<file path="config.mk">
export PLATFORM = ihp-sg13g2
export DESIGN_NAME = dfi_rd_scheduler
export DESIGN_NICKNAME = d
export VERILOG_FILES = /design/src/rtl/dfi_rd_scheduler.sv
export SDC_FILE = /design/constraint.sdc
export NUM_CORES = 1
export LEC_CHECK = 0
export BUFFER_PORTS_ARGS = -buffer_cell sg13g2_buf_2
export CORE_MARGIN = 25
export CORE_UTILIZATION = 53
export DETAILED_ROUTE_END_ITERATION = 10
export PLACE_DENSITY = 0.81
export SYNTH_ARGS = -nofsm -noshare
export SYNTH_HDL_FRONTEND = slang
export SYNTH_SLANG_ARGS = --single-unit
</file>
<file path="constraint.sdc">
create_clock -name dfi_clk -period 1.7 [get_ports dfi_clk]
set_clock_uncertainty 0.2 [all_clocks]
set_input_delay 0.34 -clock dfi_clk [delete_from_list [all_inputs] [get_ports dfi_clk]]
set_output_delay 0.34 -clock dfi_clk [all_outputs]
set_load 0.05 [all_outputs]
</file>
<file path="src/rtl/dfi_rd_scheduler.sv">
`default_nettype none
// dfi_rd_scheduler: DDR5 DFI read sequencer (1:1 ratio, phase 0). It issues the
// two-cycle READ command, schedules rddata_en and checks that the read data returns.
module dfi_rd_scheduler #(
    parameter int TRDDATA_EN = 2,
    parameter int BURST_CYC  = 8,
    parameter int MAX_OUTST  = 4,
    parameter int TIMEOUT    = 64,
    parameter int DEV_W      = 4
) (
    input  logic                           dfi_clk,
    input  logic                           reset_n_i,
    input  logic                           en_i,
    input  logic                           err_clr_i,
    input  logic                           rd_valid_i,
    input  logic [22:0]                    rd_ca_i,
    output logic                           rd_ready_o,
    output logic                           dfi_cs_p0,
    output logic [13:0]                    dfi_address_p0,
    output logic                           dfi_rddata_en_p0,
    input  logic                           dfi_rddata_valid_w0,
    input  logic [2*DEV_W-1:0]             dfi_rddata_w0,
    output logic [2*DEV_W-1:0]             rd_data_o,
    output logic                           rd_data_vld_o,
    output logic                           rd_done_o,
    output logic [$clog2(MAX_OUTST+1)-1:0] outst_o,
    output logic                           err_unexp_o,
    output logic                           err_timeout_o
);

    localparam int OW = $clog2(MAX_OUTST + 1);
    localparam int BW = $clog2(BURST_CYC + 1);
    localparam int TW = $clog2(TIMEOUT + 1);
    localparam logic [OW-1:0] MAX_O   = OW'(MAX_OUTST);
    localparam logic [BW-1:0] BURST_C = BW'(BURST_CYC);
    localparam logic [TW-1:0] TMO_C   = TW'(TIMEOUT);

    typedef enum logic [1:0] {
        IDLE = 2'd0,
        CMD1 = 2'd1,
        CMD2 = 2'd2
    } state_t;

    state_t                  state;
    state_t                  state_nxt;
    logic                    live;
    logic [22:0]             ca;
    logic [BW-1:0]           space;
    logic [TRDDATA_EN-1:0]   issue_sr;
    logic [BW-1:0]           burst_cnt;
    logic [BW-1:0]           beat;
    logic [OW-1:0]           outst;
    logic [TW-1:0]           tmo_cnt;
    logic                    handshake;
    logic                    inc;
    logic                    expect_beat;
    logic                    last_beat;
    logic                    set_timeout;
    logic                    set_unexp;

    // live keeps ready low while reset is asserted and for the first cycle after release
    assign rd_ready_o  = live && (state == IDLE) && en_i && (space == '0) && (outst < MAX_O);
    assign handshake   = rd_valid_i && rd_ready_o;
    assign inc         = (state == CMD1);
    assign expect_beat = dfi_rddata_valid_w0 && (outst != '0);
    assign last_beat   = expect_beat && (beat == BURST_C - BW'(1));
    assign set_unexp   = dfi_rddata_valid_w0 && (outst == '0);
    assign set_timeout = !dfi_rddata_valid_w0 && (outst != '0) && (tmo_cnt == TMO_C - TW'(1));

    assign dfi_rddata_en_p0 = (burst_cnt != '0);
    assign outst_o          = outst;

    always_comb begin
        state_nxt      = state;
        dfi_cs_p0      = 1'b1;
        dfi_address_p0 = '0;
        case (state)
            IDLE: if (handshake) state_nxt = CMD1;
            CMD1: begin
                dfi_cs_p0      = 1'b0;
                dfi_address_p0 = {ca[8:0], 5'b11101};
                state_nxt      = CMD2;
            end
            CMD2: begin
                dfi_address_p0 = ca[22:9];
                state_nxt      = IDLE;
            end
            default: state_nxt = IDLE;
        endcase
    end

    always_ff @(posedge dfi_clk or negedge reset_n_i) begin
        if (!reset_n_i) begin
            state         <= IDLE;
            live          <= 1'b0;
            ca            <= '0;
            space         <= '0;
            issue_sr      <= '0;
            burst_cnt     <= '0;
            beat          <= '0;
            outst         <= '0;
            tmo_cnt       <= '0;
            rd_data_o     <= '0;
            rd_data_vld_o <= 1'b0;
            rd_done_o     <= 1'b0;
            err_unexp_o   <= 1'b0;
            err_timeout_o <= 1'b0;
        end else begin
            state <= state_nxt;
            live  <= 1'b1;
            if (handshake) ca <= rd_ca_i;

            if (handshake)          space <= BURST_C - BW'(1);
            else if (space != '0)   space <= space - BW'(1);

            // The tap fires one cycle early so the registered counter lines up with T+TRDDATA_EN
            issue_sr <= (issue_sr << 1) | TRDDATA_EN'(handshake);
            if (issue_sr[TRDDATA_EN-1]) burst_cnt <= BURST_C;
            else if (burst_cnt != '0)   burst_cnt <= burst_cnt - BW'(1);

            if (last_beat)        beat <= '0;
            else if (expect_beat) beat <= beat + BW'(1);

            case ({inc, last_beat})
                2'b10:   outst <= outst + OW'(1);
                2'b01:   outst <= outst - OW'(1);
                default: outst <= outst;
            endcase

            if (dfi_rddata_valid_w0 || (outst == '0)) tmo_cnt <= '0;
            else if (tmo_cnt != TMO_C)                tmo_cnt <= tmo_cnt + TW'(1);

            rd_data_o     <= dfi_rddata_w0;
            rd_data_vld_o <= expect_beat;
            rd_done_o     <= last_beat;

            err_unexp_o   <= set_unexp   || (err_unexp_o   && !err_clr_i);
            err_timeout_o <= set_timeout || (err_timeout_o && !err_clr_i);
        end
    end

endmodule
`default_nettype wire
</file>
[Word-level counts from Yosys, hierarchy flattened]
Cells that the tools add are included.
Word-level totals
  register bits: 62
  output and inout bits: 32
  logic and storage cells: 71
Cells by class
  add/subtract/negate cells: 6
  order comparisons: 1
  equal/unequal tests: 8
  muxes and demuxes: 13
  bitwise logic cells: 1
  reductions and logical operators: 28
Operators by type and width (number)
  14-bit one-hot mux with 2 select lines: 1
  4-bit two-way mux: 6
  7-bit two-way mux: 2
  1-bit logical AND: 12
  2-bit nonzero test: 5
  4-bit nonzero test: 2
  4-bit by 1-bit subtractor with 4-bit output (second input constant): 2
  7-bit by 1-bit adder with 7-bit output (second input constant): 1
  7-bit by 6-bit equality test with 1-bit output (second input constant): 1
  7-bit inequality test (second input constant): 1
  3-bit one-hot mux with 2 select lines: 1
  4-bit by 1-bit adder with 4-bit output (second input constant): 1
  2-bit by 1-bit equality test with 1-bit output (second input constant): 2
  2-bit equality test (second input constant): 2
  4-bit by 3-bit equality test with 1-bit output (second input constant): 1
  4-bit zero test: 1
  2-bit one-hot mux with 2 select lines: 1
  3-bit by 1-bit adder with 3-bit output (second input constant): 1
  3-bit zero test: 1
  1-bit logical OR: 3
  3-bit less-than comparator (second input constant): 1
  3-bit nonzero test: 1
  3-bit by 1-bit subtractor with 3-bit output (second input constant): 1
  1-bit zero test: 2
  5 further kinds: 5

[Longest topological paths before layout]
  depth in word-level cells: 8
  depth in mapped cells: 6

[Least setup slack after synthesis]
No wires, ideal clock.
  path type: register to output
  from: register state[0]
  to: output dfi_address_p0[10]
  arrival: 841 ps
  required time: 1160 ps
  setup slack: 319 ps
  cell stages (with the launch flop): 6
  path buffers: 2
  cell sequence: dfrbpq_1 -> nor2b_1 -> buf_2 -> buf_1 -> a22oi_1 -> inv_1
Between the ends
  longest elaborated chain between the ends: 2
  elaborated cells between the ends (all ways): 3
  those cells by class: eq/ne: 2; mux: 1
RTL lines
  start, declared: RTL line 44  | state_t state;
  start signal, assigned: RTL line 109  | state <= state_nxt;
  2-bit equality test / 2-bit by 1-bit equality test with 1-bit output (equally long branches): RTL line 77  | case (state)
  14-bit one-hot mux with 2 select lines *: RTL line 77
  end, declared: RTL line 19  | output logic [13:0] dfi_address_p0,
Mark *: on every way between the ends. The rest lies on a longest branch, timed or not.

[Final worst setup path]
  from: register state[1]
  to: output dfi_address_p0[5]
Same word-level chain as after synthesis.

==> flow_metrics.tcl <==
set metrics [dict create \
    status "finished with violations" \
    violations "max-fanout violations" \
    antenna_found_initial 0 \
    drv_slew 0 \
    area_growth_pct 37.3 \
    die_y_um 144 \
    wl_metal4_um 224 \
    htreeDepth 4 \
    clk_latency_ns 0.33 \
    ys.flop_type "dfrbpq_1" \
    hold_ws_ns 0.0360 \
    min_path_cells 3 \
    tritoncts "built" \
    cts_sinks 62 \
    drt_iter0_drc 76 \
    wl_metal2_um 5190 \
    via_per_inst 5.53 \
    cts-root-buf "buf_4" \
    place_area_um2 5330 \
    path_max_fanout 5 \
    drc_errors 0 \
    seq_area_um2 3040 \
    clockBufferDepth 2 \
    hp-start "err_clr_i" \
    ant_nets 0 \
    grt_pass1_vias 1873 \
    min_path_type "in2reg" \
    drive_above_1_share_pct 31.5 \
    final-setup-viol-count 0 \
    grt_use_total_pct 5.71 \
    globalRoute.totalOverflow 0 \
    grt_pass1_wl_um 12300 \
    place_ws_ns 0.135 \
    r2r_slack_ns 0.27 \
    dieArea_um2 20700 \
    multiInputGateArea_um2 1400 \
    dr.max_layer_used "Metal4" \
    syn-cell-area_um2 4670 \
    hold_end "err_timeout_o" \
    well_tap_count 0 \
    power.leakage_nw 191 \
    worstReg2RegStart "outst_o[2]" \
    finalWorstSetupSlack_ns 0.0333 \
    syn_inst 197 \
    r2r_cells 4 \
    crit_type "reg2out" \
    critPathLaunch "state[1]" \
    place.gp.congestion 0.527 \
    worst_pin_slew_ns 0.253 \
    num_vias 1864 \
    coreArea_um2 8450 \
    final-hold-violation-count 0 \
    yosysSeqAreaShare_pct 65.1 \
    nNetsFinal 374 \
    yosysWarnings 1 \
    fillers 312 \
    rsz0062_at_grt "yes" \
    p_per_area_nw_per_um2 754 \
    dr.pass1.iters 4 \
    peakVddDrop_mv 7.38 \
    ios 69 \
    cts_buffers 17 \
    grt_max_degree 17 \
    required_ns 1.16 \
    antennaDiodeCount 0 \
    die_x_um 144 \
    start_util_pct 55.3 \
    avgSynthCellArea_um2 23.7 \
    finalSetupTns_ns 0 \
    ys_seq_elements 62 \
    totalWireLength_um 9320 \
    fin_crit_sh_pct 98.0 \
    crit_arrival_ns 1.13 \
    synth_nets 234 \
    rows 24 \
    routedWlPerCell_um 27.7 \
    r2r-end "ca[10]" \
    io_buffer_count 68 \
    max_cap_violations 0 \
    wl_metal3_um 3910 \
    dp_hpwl_um 6070 \
    design_area_um2 6410 \
    cts.clk_slew.worst_paths_ns 0.03 \
    ys_types 31 \
    finish.utilization_pct 75.9 \
    relSlewSlack_pct 89.9 \
    start_kind "flop" \
    fin_crit_ns 1.67 \
    max_freq_mhz 600 \
    end_kind "output pin" \
    drv_fanout 1 \
]
## cell usage in the layout (no fill, tap or decap), drive strengths merged
cell / n
or2: 3
and4: 1
nand3b: 1
and3: 3
nand3: 2
and2: 4
nor2b: 6
or4: 1
a21o: 6
mux2: 25
a22oi: 10
xnor2: 8
nor2: 11
xor2: 5
nand2: 9
tiehi: 1
a21oi: 6
inv: 18
nor3: 3
nor4: 4
nand2b: 1
dlygate4sd3: 34
o21ai: 2
dfrbpq: 62
buf: 111
## synth_stat cells, types with 4 or more instances
cell	count	area, µm²
dfrbpq_1	62	3040
mux2_1	21	381
inv_1	16	87.1
nor2_1	11	79.8
a22oi_1	10	108
nand2_1	8	58.1
xnor2_1	8	116
a21o_1	6	76.2
a21oi_1	6	54.4
nor2b_1	6	54.4
xor2_1	5	72.6
and2_1	4	36.3
mux2_2	4	79.8
## cell families after synthesis
kind of cell | after synthesis | share of synthesized area (%)
AO/OA/AOI/OAI | 24 | 5.51
XOR/XNOR | 13 | 4.04
buffers and inverters | 23 | 4.98
flip-flops | 62 | 65.1
multiplexers | 25 | 9.87
other | 1 | 0.155
AND/OR/NAND/NOR | 49 | 10.4
## registers in the layout (all words and copies together) (netlist names)
register / count
ca: 23
rd_data_o: 8
tmo_cnt: 7
beat: 4
burst_cnt: 4
space: 4
outst_o: 3
issue_sr: 2
state: 2
err_timeout_o: 1
err_unexp_o: 1
live: 1
rd_data_vld_o: 1
rd_done_o: 1
## cell type report
class,count,area share [%]
repair buffers,128,23.0
flip-flops and latches,62,47.4
clock inverters,2,0.170
clock buffers,17,6.12
multi-input cells,111,21.8
tie cells,1,0.113
inverters,16,1.39
## critical path: stages (launching register included)
cell and delay, ns:
dfrbpq_2 0.20, nor2b_2 0.18, buf_2 0.13, a22oi_1 0.10
inv_1 0.06, buf_4 0.13
## per-layer routing
metal / vias up / global-route usage (%)
Metal1: 994 / -
Metal2: 832 / 14.1
Metal3: 38 / 9.28
Metal4: 0 / 0
Metal5: - / 0
## per-stage QoR
stage          cells  power [mW]
3_5_place_dp     278        3.66
3_3_place_gp     278        3.63
2_1_floorplan    197        3.41
4_1_cts          325        4.79
6_report         337        4.83
5_1_grt          337        5.04
## worst max path at each step
stage	cells after the start	slack [ns]	end
detailed placement	6	0.14	ca[7]
CTS	5	0.02	dfi_address_p0[5]
floorplan	5	0.32	dfi_address_p0[10]
finish	5	0.03	dfi_address_p0[5]
global route	5	-0.06	dfi_address_p0[5]
global placement	6	0.16	ca[9]
## power breakdown
group	total, mW	switching, mW	internal, mW
logic	0.881	0.439	0.442
registers	2.85	0.223	2.63
clock network	1.10	0.387	0.710
total	4.83	1.05	3.78
## what timing repair did
action	4_1_cts	5_1_grt
endpoints found under the setup margin	15	14
setup buffers	3	3
endpoints found under the hold margin	25	10
hold buffers	25	9
gates resized for setup	2	12
No activity file was read; power rests on OpenSTA's default activity.
